`src/rtl/queue_drain_tx.sv`:
```
// Consumer side of the 8-entry byte queue: pops one byte, waits out the queue's read
// latency, and shifts it out as an async serial frame. Define QUEUE_TX_PARITY_EN for an even-parity bit.
module queue_drain_tx #(
    parameter int BIT_CYCLES = 4,
    parameter int DEQ_LAT    = 3
) (
    input  logic       clock_10KHZ,
    input  logic       reset,
    input  logic       enable,
    input  logic [3:0] len_in,
    input  logic [7:0] q_data_in,
    output logic       dequeue_out,
    output logic       tx_out,
    output logic       busy_out,
    output logic [7:0] sent_count_out
);

    // One timer serves both the bit period and the dequeue latency wait, so it is sized for the longer.
    localparam int TMAX = (BIT_CYCLES > DEQ_LAT) ? BIT_CYCLES : DEQ_LAT;
    localparam int TW   = $clog2(TMAX) + 1;
    localparam logic [TW-1:0] BIT_LAST = TW'(BIT_CYCLES - 1);
    localparam logic [TW-1:0] LAT_LAST = TW'(DEQ_LAT - 1);

    typedef enum logic [2:0] {
        IDLE,
        REQ,
        WAIT_DATA,
        START,
        DATA,
`ifdef QUEUE_TX_PARITY_EN
        PARITY,
`endif
        STOP
    } state_t;

    state_t        state, state_n;
    logic [TW-1:0] timer, timer_n;
    logic [2:0]    bit_idx, bit_idx_n;
    logic [7:0]    shreg, shreg_n;
    logic [7:0]    sent_n;
    logic          tx_n, busy_n, deq_n;
    logic          bit_done;
`ifdef QUEUE_TX_PARITY_EN
    logic          parity, parity_n;
`endif

    assign bit_done = (timer == BIT_LAST);

    // NOTE: every signal assigned below gets a default first, so no path can leave one unassigned and infer a latch.
    always_comb begin
        state_n   = state;
        timer_n   = timer + TW'(1);
        bit_idx_n = bit_idx;
        shreg_n   = shreg;
        sent_n    = sent_count_out;
`ifdef QUEUE_TX_PARITY_EN
        parity_n  = parity;
`endif
        case (state)
            IDLE: begin
                timer_n = '0;
                if (enable && len_in != 4'd0)
                    state_n = REQ;
            end
            REQ: begin
                timer_n = '0;
                state_n = WAIT_DATA;
            end
            WAIT_DATA: begin
                if (timer == LAT_LAST) begin
                    timer_n = '0;
                    state_n = START;
                    shreg_n = q_data_in;
`ifdef QUEUE_TX_PARITY_EN
                    parity_n = ^q_data_in;
`endif
                end
            end
            START: begin
                if (bit_done) begin
                    timer_n   = '0;
                    bit_idx_n = 3'd0;
                    state_n   = DATA;
                end
            end
            DATA: begin
                if (bit_done) begin
                    timer_n = '0;
                    if (bit_idx == 3'd7) begin
`ifdef QUEUE_TX_PARITY_EN
                        state_n = PARITY;
`else
                        state_n = STOP;
`endif
                    end else begin
                        bit_idx_n = bit_idx + 3'd1;
                        shreg_n   = {1'b0, shreg[7:1]};
                    end
                end
            end
`ifdef QUEUE_TX_PARITY_EN
            PARITY: begin
                if (bit_done) begin
                    timer_n = '0;
                    state_n = STOP;
                end
            end
`endif
            STOP: begin
                if (bit_done) begin
                    timer_n = '0;
                    sent_n  = sent_count_out + 8'd1;
                    state_n = IDLE;
                end
            end
            default: begin
                timer_n = '0;
                state_n = IDLE;
            end
        endcase

        // Outputs are decoded from the next state so the registered copies line up with the state they describe.
        deq_n  = (state_n == REQ);
        busy_n = (state_n != IDLE);
        case (state_n)
            START:   tx_n = 1'b0;
            DATA:    tx_n = shreg_n[0];
`ifdef QUEUE_TX_PARITY_EN
            PARITY:  tx_n = parity_n;
`endif
            default: tx_n = 1'b1;
        endcase
    end

    // NOTE: sequential state uses non-blocking assignments so every register samples pre-edge values.
    always_ff @(posedge clock_10KHZ or negedge reset) begin
        if (!reset) begin
            state          <= IDLE;
            timer          <= '0;
            bit_idx        <= 3'd0;
            shreg          <= 8'd0;
            sent_count_out <= 8'd0;
            dequeue_out    <= 1'b0;
            tx_out         <= 1'b1;
            busy_out       <= 1'b0;
`ifdef QUEUE_TX_PARITY_EN
            parity         <= 1'b0;
`endif
        end else begin
            state          <= state_n;
            timer          <= timer_n;
            bit_idx        <= bit_idx_n;
            shreg          <= shreg_n;
            sent_count_out <= sent_n;
            dequeue_out    <= deq_n;
            tx_out         <= tx_n;
            busy_out       <= busy_n;
`ifdef QUEUE_TX_PARITY_EN
            parity         <= parity_n;
`endif
        end
    end

endmodule

```
`config.mk`:
```
export PLATFORM = ihp-sg13g2
export DESIGN_NAME = queue_drain_tx
export DESIGN_NICKNAME = d
export VERILOG_FILES = /design/src/rtl/queue_drain_tx.sv
export SDC_FILE = /design/constraint.sdc
export NUM_CORES = 1
export LEC_CHECK = 0
export BUFFER_PORTS_ARGS = -buffer_cell sg13g2_buf_1
export CAP_MARGIN = 20
export CELL_PAD_IN_SITES_DETAIL_PLACEMENT = 2
export CELL_PAD_IN_SITES_GLOBAL_PLACEMENT = 2
export CORE_ASPECT_RATIO = 1.75
export CORE_MARGIN = 22
export CORE_UTILIZATION = 35
export DETAILED_ROUTE_END_ITERATION = 12
export PLACE_DENSITY = 0.86
export SLEW_MARGIN = 0
export SYNTH_ARGS = -nofsm -noshare
export SYNTH_HDL_FRONTEND = slang
export SYNTH_SLANG_ARGS = --single-unit
```
`constraint.sdc`:
```
create_clock -name clock_10KHZ -period 1.53 [get_ports clock_10KHZ]
set_input_delay 0.153 -clock clock_10KHZ [delete_from_list [all_inputs] [get_ports clock_10KHZ]]
set_output_delay 0.153 -clock clock_10KHZ [all_outputs]
set_load 0.02 [all_outputs]
```
; Word level (Yosys, flattened, before mapping)
; Index checks and enable logic that the tools add are counted.
[op_classes]
n_addsub = 3
eq_ne = 15
n_mux = 19
n_reduce_logical = 10
[op_table]
columns = operator, count
row1 = $mux W3, 11
row2 = $mux W8, 3
row3 = $pmux W3 S6, 1
row4 = $pmux W8 S2, 1
row5 = $eq A3 B2 Y1 const B, 5
row6 = $eq A3 B3 Y1 const B, 4
row7 = $pmux W3 S2, 2
row8 = $add A8 B1 Y8 const B, 1
row9 = $ne A2 B2 Y1 const B, 4
row10 = $reduce_and A4 Y1, 2
row11 = $add A3 B1 Y3 const B, 2
row12 = $eq A3 B1 Y1 const B, 2
row13 = $reduce_bool A2 Y1, 2
row14 = $reduce_bool A4 Y1, 1
row15 = $logic_not A3 Y1, 1
row16 = $reduce_bool A3 Y1, 1
row17 = $reduce_or A3 Y1, 1
row18 = $pmux W1 S2, 1
row19 = $reduce_and A2 Y1, 1
row20 = $logic_and A1 B1 Y1, 1
[word_totals]
regBits = 28
in_bits = 15
output_inout_bits = 11
word_cells = 56

; Longest topological paths before layout
; Gate-level depths: netlist (run 1).
[depth]
ltp_word = 6
ltp_mapped = 6
mapped_depth_nobuf = 5

; Worst setup path after synthesis (run 1)
; OpenSTA, ideal clock, no wires.
[synth_timing]
kind = reg-to-reg
from = register timer[0]
to = register shreg[1]
setup_time_ns = 0.122
arrival_time_ns = 1.007
t_required_ns = 1.408
setup_slack_ns = 0.401
path_stages_with_launch = 7
n_path_buf = 2
period_less_slack_ns = 1.129
cell_sequence = dfrbpq_1 -> nand3b_1 -> buf_4 -> nor4_2 -> or2_1 -> buf_4 -> o21ai_1
[synth_via]
elab_chain_len = 3
word_cells_on_any_way = 5
classes_between = 4 x eq/ne / 1 x reduce/logical
[synth_rtl]
columns = element, line
row1 = from (decl), 37  ; logic [TW-1:0] timer, timer_n;
row2 = from (signal assigned), 151  ; timer <= timer_n;
row3 = $eq A3 B2 Y1 (on tied branches), "70, 47"
row4 = $ne A2 B2 Y1 (no source line), --
row5 = $reduce_and A4 Y1 (no source line) *, --
row6 = to (signal assigned), 153  ; shreg <= shreg_n;
row7 = to (decl), 39  ; logic [7:0] shreg, shreg_n;
; Mark *: on every way between the ends. The rest lies on a longest branch, timed or not.
; A chain may end at the register's enable or synchronous reset.

; Worst setup path in the final report (run 1)
[layout_timing]
from = register state[1]
to = register shreg[4]
[layout_via]
elab_chain_len = 3
word_cells_on_any_way = 8
classes_between = 5 x eq/ne / 1 x mux / 2 x reduce/logical
[layout_rtl]
columns = element, line
row1 = from (decl), 36  ; state_t state, state_n;
row2 = from (signal assigned), 150  ; state <= state_n;
row3 = $eq A3 B3 Y1 or $eq A3 B2 Y1 (tied branches), 59  ; case (state)
row4 = $ne A2 B2 Y1 (no source line) or $reduce_bool A2 Y1 (tied branches), --
row5 = $reduce_and A4 Y1 (no source line), --
; Several ways; a longest one is shown, not always the timed one.

==> results.py, run 1 <==
metrics = {
    "power_and_ir_drop": {
        "p_leak_nw": 264,
        "pwr_density_cell_nw_per_um2": 522,
        "peakVddDrop_mv": 3.79,
    },
    "clock_tree": {
        "htree_num_levels": 2,
        "clock-sinks": 28,
        "clockBufferDepth": 2,
        "numCtsBuffers": 5,
        "post_cts.repair.setup_buffers": 0,
        "holdBufCountCts": 0,
        "cts_resized": 0,
        "cts_root_buf": "buf_4",
        "clk_latency_ps": 190,
        "tritoncts": "done",
        "path_clk_slew_ps": 50,
    },
    "die": {
        "well_tap_count": 0,
        "die-area_sq_um": 16600,
        "fp.dieH_um": 155,
        "initial_utilization_pct": 35.6,
        "rows": 29,
        "die_w_um": 107,
        "fp.coreArea_sq_um": 6890,
        "io_pins": 26,
    },
    "setup_path": {
        "required_ps": 1600,
        "arrival_ps": 1330,
        "crit_type": "flop to flop",
        "cp-start-kind": "flop",
        "crit_fanout": 8,
        "end_kind": "flop",
    },
    "timing": {
        "period_minus_slack_ps": 1260,
        "max_freq_ghz": 0.794,
        "drv_fanout": 0,
        "max-slew-margin-rel_pct": 87.0,
        "hold_viol_final": 0,
        "rsz0062_at_grt": "false",
        "worst_pin_slew_ps": 326,
        "setup_viol": 0,
        "fin_crit_sh_pct": 82.4,
        "maxSlewViolCount": 0,
        "skew_ps": 1.19,
        "finalSetupTns_ps": 0,
        "fin_hold_ws_ps": 127,
    },
    "finish": {
        "num-fill-cells": 477,
        "final_cells": 174,
        "layout-drive-gt1-share_pct": 5.17,
        "syn_to_final_growth_pct": 10.9,
        "final_core_util_pct": 39.5,
        "insertedDiodeCount": 0,
        "final_nets": 191,
    },
    "routing": {
        "avgRoutedWirePerCell_um": 27.7,
        "drtAntennaViolNets": 0,
        "drc": 0,
        "vias_per_cell": 6.22,
        "drt-total-wl_mm": 4.82,
        "dr.pass1.iters": 4,
        "vias": 1083,
        "drt_iter0_drc": 58,
    },
    "worst_hold_path": {
        "worst_hold_path_type": "primary input to flop",
    },
    "yosys": {
        "synth.top_cell.area_share_pct": 55.9,
        "synth_most_common_cell": "dfrbpq_1",
        "synth_area_leader_cell": "dfrbpq_1",
        "synth_top_cells_by_area": "dfrbpq_1 56%, o21ai_1 6.7%, nand2_1 3.6%",
        "synth_warnings": 1,
        "synthFlopType": "dfrbpq_1",
        "ys_seq_elements": 28,
        "postSynthAreaPerCell_sq_um": 17.5,
        "ys_top_cells_by_count": "28 x dfrbpq_1, 18 x o21ai_1, 13 x inv_1",
        "syn_nets": 155,
        "yosysUniqueCellTypes": 28,
        "syn_inst": 140,
        "ys_seq_area_share_pct": 55.9,
        "netlist_area_sq_um": 2450,
    },
    "placed_design": {
        "gp_routability_congestion": 0.454,
        "placedCellCount": 169,
        "dpl.hpwl_mm": 4.01,
        "portBuffers": 25,
    },
    "global_routing": {
        "grt_use_total_pct": 4.32,
        "antenna_found_initial": 0,
        "grt_max_degree": 9,
        "grt_pass1_wl_mm": 7.68,
        "grt-ovfl-total": 0,
        "grt_pass1_vias": 1162,
    },
    "status": {
        "status": "completed",
    },
    "flow_run": {
        "maxCapViolations": 0,
    },
}
==> kinds of logic (layout without fill, tap and decap cells) <==
logic type,count (synthesis),count (layout),synth area share (%)
AO/OA/AOI/OAI,28,28,10.9
buffers and inverters,17,51,4.66
XOR/XNOR,8,8,4.73
multiplexers,2,2,1.55
flip-flops,28,28,55.9
AND/OR/NAND/NOR,57,57,22.3
==> path summary, 6_finish.rpt <==
kind                                   start                end  slack (ps)  depth (start not counted)
min                             q_data_in[7]           shreg[7]         130                          3
min in group asynchronous              reset  sent_count_out[2]         250                          1
max in group asynchronous              reset           timer[2]         970                          2
max reg2reg                         state[1]           shreg[4]         270                          5
max                                 state[1]           shreg[4]         270                          5
min reg2reg                sent_count_out[7]  sent_count_out[7]         290                          1
==> where the power goes <==
part / total [W] / switching [W] / internal, W
clock: 0.000265 / 0.000144 / 0.000121
combinational: 0.000123 / 0.0000736 / 0.0000492
sequential: 0.00103 / 0.0000197 / 0.00101
total: 0.00142 / 0.000237 / 0.00118
==> through the flow <==
stage | setup WS, ps | cell area (sq um) | total power, W
after floorplan | 401 | 2450 | 0.00112
after global placement | 341 | 2650 | 0.00116
after detailed placement | 272 | 2650 | 0.00117
after CTS | 272 | 2720 | 0.00143
after global routing | 155 | 2720 | 0.00147
final | 270 | 2720 | 0.00142
==> placed cells by master, fill, tap and decap left out, types with 4 or more instances in the layout <==
master / count
nor2b_1: 5
buf_4: 5
inv_1: 13
nor3_1: 4
nand2_1: 12
xnor2_1: 5
buf_1: 33
dfrbpq_1: 28
nand2b_1: 7
nor2_1: 5
a22oi_1: 7
o21ai_1: 18
nand3_1: 8
==> cell type report <==
cell class / count / area [sq um] / area share [%]
Sequential cell: 28 / 1370 / 50.4
Timing Repair Buffer: 33 / 240 / 8.80
Inverter: 13 / 70.8 / 2.60
Multi-Input combinational cell: 95 / 967 / 35.5
Clock buffer: 5 / 72.6 / 2.67
==> per-layer routing <==
layer,track usage [%],up-vias,wire length (um)
Metal2,13.0,494,3120
Metal4,0,0,93
Metal5,0,-,0
Metal3,5.20,16,1610
Metal1,-,573,-
==> registers in the layout, summed over array words and instances, names as in the netlist <==
| register | flops |
|---|---|
| busy_out | 1 |
| dequeue_out | 1 |
| sent_count_out | 8 |
| state | 3 |
| bit_idx | 3 |
| timer | 3 |
| tx_out | 1 |
| shreg | 8 |
==> worst max-delay path: stages (launching register included) <==
cell and delay (ps):
dfrbpq_1 260, nand2b_1 150, nor4_1 310, buf_1 240, a22oi_1 120, o21ai_1 50
Note: power is estimated with default switching activity, not from simulation.
==> inputs of run 2 (changes only) <==
==> constraint.sdc (replaced) <==
create_clock -name clock_10KHZ -period 1.3 [get_ports clock_10KHZ]
set_input_delay 0.13 -clock clock_10KHZ [delete_from_list [all_inputs] [get_ports clock_10KHZ]]
set_output_delay 0.13 -clock clock_10KHZ [all_outputs]
set_load 0.02 [all_outputs]
==> results.py, run 2 (synthesized netlist as in run 1, its figures left out) <==
metrics = {
    "die": {
        "rows": 29,
        "fp.dieH_um": 155,
        "io_pins": 26,
        "fp.coreArea_sq_um": 6890,
        "initial_utilization_pct": 35.6,
        "well_tap_count": 0,
        "die-area_sq_um": 16600,
        "die_w_um": 107,
    },
    "worst_hold_path": {
        "worst_hold_path_type": "primary input to flop",
        "worst_hold_startpoint": "q_data_in[7]",
    },
    "finish": {
        "mostFrequentLayoutCells": "37 x buf_1, 28 x dfrbpq_1, 18 x o21ai_1",
        "register_area_sq_um": 1370,
        "reg_top3": "sent_count_out: 8 flops, shreg: 8 flops",
        "syn_to_final_growth_pct": 13.3,
        "multi_input_area_sq_um": 987,
        "insertedDiodeCount": 0,
        "num-fill-cells": 471,
        "final_common_cell": "buf_1",
        "layout-drive-gt1-share_pct": 7.26,
        "final_nets": 196,
    },
    "power_and_ir_drop": {
        "swShare_pct": 17.4,
        "internal-power_w": 0.00139,
        "p_seq_share_pct": 72.1,
        "p_leak_nw": 263,
        "pwr-share-comb_pct": 9.0,
        "peakVddDrop_mv": 3.48,
        "p_clk_share_pct": 18.9,
        "p_sw_w": 0.000293,
        "pwr_density_cell_nw_per_um2": 607,
    },
    "routing": {
        "vias": 1101,
        "vias_per_cell": 6.15,
        "dr.pass1.iters": 4,
        "drt_iter0_drc": 73,
        "drtAntennaViolNets": 0,
        "drc": 0,
        "drt-total-wl_mm": 5.07,
        "avgRoutedWirePerCell_um": 28.3,
    },
    "placed_design": {
        "preCtsSetupSlack_ps": 57.4,
        "gp_routability_congestion": 0.453,
        "portBuffers": 25,
        "dpl.hpwl_mm": 4.05,
    },
    "clock_tree": {
        "htree_num_levels": 2,
        "clockBufferDepth": 2,
        "holdBufCountCts": 0,
        "numCtsBuffers": 5,
        "cts_root_buf": "buf_4",
        "clock-sinks": 28,
        "clk_latency_ps": 200,
        "tritoncts": "done",
        "path_clk_slew_ps": 50,
    },
    "global_routing": {
        "grt_pass1_vias": 1107,
        "grt-ovfl-total": 0,
        "antenna_found_initial": 0,
        "grt_use_total_pct": 4.50,
        "grt_pass1_wl_mm": 7.83,
        "grt_max_degree": 9,
    },
    "setup_path": {
        "crit_path_start": "timer[0]",
        "rr_startpoint": "timer[0]",
        "arrival_ps": 1300,
        "crit_type": "flop to flop",
        "crit_path_cell_trace": "nand4_1 -> nor3_2 -> and4_1 -> nand3_1 -> xnor2_1",
        "cpMaxStageDelayCell": "dfrbpq_1",
        "crit_fanout": 8,
        "cp-start-kind": "flop",
        "max_stage_delay_ps": 290,
        "end_kind": "flop",
        "required_ps": 1380,
    },
    "timing": {
        "max-slew-margin-rel_pct": 90.9,
        "drv_fanout": 0,
        "worst_pin_slew_ps": 229,
        "fin_crit_sh_pct": 94.0,
        "rsz0062_at_grt": "false",
        "finalSetupTns_ps": 0,
        "max_freq_ghz": 0.818,
        "skew_ps": 6.53,
        "hold_viol_final": 0,
        "period_minus_slack_ps": 1220,
        "maxSlewViolCount": 0,
        "fin_ws_ps": 77.8,
        "setup_viol": 0,
    },
    "status": {
        "status": "completed",
    },
    "flow_run": {
        "maxCapViolations": 0,
    },
}
run 2: cell count changes in the layout (fill, tap and decap cells not counted), sizes merged:
cell and change:
buf +5
run 2: critical path, delay by kind of cell, from the launching register on:
kind          cells  cell delay (ps)
xor+xnor          1              110
flops             1              290
simple gates      4              710
run 2: layout make-up:
class | count | area share [%]
flip-flops and latches | 28 | 49.3
clock buffers | 5 | 2.61
multi-input cells | 95 | 35.5
repair buffers | 38 | 9.99
inverters | 13 | 2.55
run 2: repair_timing:
| item | 4_1_cts | 5_1_grt |
|---|---|---|
| gates resized for setup | 0 | 4 |
| setup buffers | 0 | 3 |
| endpoints found under the hold margin | 0 | 0 |
| setup endpoints to repair | 0 | 9 |
run 2: power by group through the flow:
stage	Combinational (W)	Clock [W]	Sequential (W)
finish	0.000152	0.000319	0.00122
global route	0.000171	0.000353	0.00122
CTS	0.000150	0.000327	0.00122
detailed placement	0.000150	0	0.00123
global placement	0.000139	0	0.00123
floorplan	0.0000954	0	0.00122
run 2: worst paths after layout:
path / cells after the start / to / slack (ps)
max: 5 / sent_count_out[7] / 80
min: 3 / shreg[7] / 120
max reg2reg: 5 / sent_count_out[7] / 80
min reg2reg: 1 / sent_count_out[7] / 300
max in group asynchronous: 3 / shreg[6] / 720
min in group asynchronous: 1 / sent_count_out[1] / 230
run 2: per-stage QoR:
step	utilization, %	power [W]	cell area (sq um)	instances	hold slack (ps)
2_1_floorplan	-	0.00132	2450	140	226
3_3_place_gp	38.6	0.00137	2660	171	273
3_5_place_dp	38.6	0.00138	2660	171	283
4_1_cts	39.7	0.00169	2740	176	113
5_1_grt	40.3	0.00174	2780	179	122
6_report	40.3	0.00169	2780	179	118
run 2: metal layers:
layer / wire [um] / up-vias / track usage (%) / share of wire, %
Metal3: 1620 / 9 / 5.00 / 32
Metal2: 3380 / 510 / 14.1 / 67
Metal1: - / 582 / - / -
Metal4: 69 / 0 / 0 / 1.4
Metal5: 0 / - / 0 / 0
==> inputs of run 3 (changes only) <==
--- a/config.mk
+++ b/config.mk
@@ -5,7 +5,6 @@
 export SDC_FILE = /design/constraint.sdc
 export NUM_CORES = 1
 export LEC_CHECK = 0
-export BUFFER_PORTS_ARGS = -buffer_cell sg13g2_buf_1
 export CAP_MARGIN = 20
 export CELL_PAD_IN_SITES_DETAIL_PLACEMENT = 2
 export CELL_PAD_IN_SITES_GLOBAL_PLACEMENT = 2
@@ -13,7 +12,8 @@
 export CORE_MARGIN = 22
 export CORE_UTILIZATION = 35
 export DETAILED_ROUTE_END_ITERATION = 12
-export PLACE_DENSITY = 0.86
+export DONT_BUFFER_PORTS = 1
+export PLACE_DENSITY = 0.79
 export SLEW_MARGIN = 0
 export SYNTH_ARGS = -nofsm -noshare
 export SYNTH_HDL_FRONTEND = slang
==> results.py, run 3 (synthesized netlist as in run 1, its figures left out) <==
metrics = {
    "timing": {
        "worst_pin_slew_ps": 319,
        "period_minus_slack_ps": 1190,
        "hold_viol_final": 0,
        "fin_hold_ws_ps": 23.2,
        "max_freq_ghz": 0.842,
        "fin_crit_sh_pct": 91.3,
        "rsz0062_at_grt": "false",
        "finalSetupTns_ps": 0,
        "drv_fanout": 0,
        "maxSlewViolCount": 0,
        "skew_ps": 4.21,
        "max-slew-margin-rel_pct": 87.3,
        "setup_viol": 0,
        "fin_ws_ps": 113,
    },
    "clock_tree": {
        "htree_num_levels": 2,
        "clock-sinks": 28,
        "holdBufCountCts": 0,
        "path_clk_slew_ps": 50,
        "clk_latency_ps": 200,
        "clockBufferDepth": 2,
        "tritoncts": "done",
        "cts_root_buf": "buf_4",
        "numCtsBuffers": 5,
    },
    "die": {
        "fp.dieH_um": 155,
        "die_w_um": 107,
        "io_pins": 26,
        "rows": 29,
        "fp.coreArea_sq_um": 6890,
        "well_tap_count": 0,
        "die-area_sq_um": 16600,
        "initial_utilization_pct": 35.6,
    },
    "setup_path": {
        "end_kind": "flop",
        "rr_endpoint": "shreg[5]",
        "cp-start-kind": "flop",
        "cpMaxStageDelayCell": "nor4_1",
        "crit_path_start": "timer[1]",
        "max_stage_delay_ps": 290,
        "rr_startpoint": "timer[1]",
        "required_ps": 1360,
        "crit_path_end": "shreg[5]",
        "crit_path_cell_trace": "nand2b_1 -> nor4_1 -> buf_2 -> a22oi_1 -> o21ai_1",
        "arrival_ps": 1250,
        "crit_type": "flop to flop",
        "rrSetupSlack_ps": 110,
        "reg2reg_depth": 5,
        "crit_fanout": 8,
    },
    "routing": {
        "avgRoutedWirePerCell_um": 32.5,
        "drt_iter0_drc": 68,
        "vias": 1049,
        "drt-total-wl_mm": 4.94,
        "drc": 0,
        "drtAntennaViolNets": 0,
        "vias_per_cell": 6.90,
        "dr.pass1.iters": 5,
    },
    "finish": {
        "syn_to_final_growth_pct": 4.96,
        "final_nets": 169,
        "layout-drive-gt1-share_pct": 8.55,
        "mostFrequentLayoutCells": "27 x dfrbpq_1, 18 x o21ai_1, 13 x inv_1",
        "insertedDiodeCount": 0,
        "register_area_sq_um": 1370,
        "multi_input_area_sq_um": 967,
        "num-fill-cells": 482,
        "final_common_cell": "dfrbpq_1",
        "reg_top3": "sent_count_out: 8 flops, shreg: 8 flops",
        "final_core_util_pct": 37.4,
        "final_cells": 152,
    },
    "power_and_ir_drop": {
        "peakVddDrop_mv": 2.43,
        "p_leak_nw": 273,
        "pwr_density_cell_nw_per_um2": 649,
    },
    "global_routing": {
        "grt_max_degree": 29,
        "use_metal2_pct": 13.6,
        "grt-ovfl-total": 0,
        "metal3_usage_pct": 4.97,
        "grt_pass1_wl_mm": 7.59,
        "grt_pass1_vias": 1089,
        "grt_busiest_layer": "Metal2",
        "grt_use_metal4_pct": 0.293,
        "antenna_found_initial": 0,
        "grt_use_total_pct": 4.45,
    },
    "flow_run": {
        "maxCapViolations": 0,
    },
    "placed_design": {
        "portBuffers": 0,
        "preCtsSetupSlack_ps": 84.9,
        "placedCellCount": 145,
        "gp_routability_congestion": 0.453,
        "dpl.hpwl_mm": 3.82,
    },
    "status": {
        "status": "completed",
    },
    "worst_hold_path": {
        "worst_hold_path_type": "primary input to async pin",
    },
}
[run 3: repair_timing]
action / in CTS / in global routing
setup buffers: 0 / 2
resized for setup: 0 / 2
endpoints found under the setup margin: 0 / 7
[run 3: metal layers]
layer / vias up / routed length (um)
Metal1: 529 / -
Metal2: 493 / 3120
Metal3: 27 / 1610
Metal4: 0 / 217
Metal5: - / 0
[run 3: how the worst min path moves through the flow]
stage | to | slack, ps | depth (start not counted)
5_1_grt | shreg[7] | 10 | 0
4_1_cts | bit_idx[2] | 30 | 0
3_5_place_dp | shreg[6] | 240 | 0
3_3_place_gp | shreg[7] | 230 | 2
2_1_floorplan | bit_idx[0] | 230 | 0
6_report | shreg[7] | 20 | 0
[run 3: worst max-delay path: cells and delay by family, from the launching register on]
family                 cells  cell delay (ps)
flip-flops                 1              240
AND/OR/NAND/NOR            2              460
buffers and inverters      1              210
AO/OA/AOI/OAI              2              140
[run 3: layout make-up]
cell class / instances / area share (%)
Clock buffer: 5 / 2.82
Inverter: 13 / 2.75
Sequential cell: 28 / 53.3
Timing Repair Buffer: 11 / 3.52
Multi-Input combinational cell: 95 / 37.6
[run 3: power breakdown]
group	internal, W	switching (W)	total, W
clock	0.000143	0.000186	0.000329
sequential	0.00119	0.0000308	0.00122
combinational	0.0000493	0.0000695	0.000119
[run 3: stage by stage]
stage	total power, W	cell area, sq um
finish	0.00167	2570
global placement	0.00135	2480
detailed placement	0.00135	2480
floorplan	0.00132	2450
global route	0.00172	2570
CTS	0.00167	2550
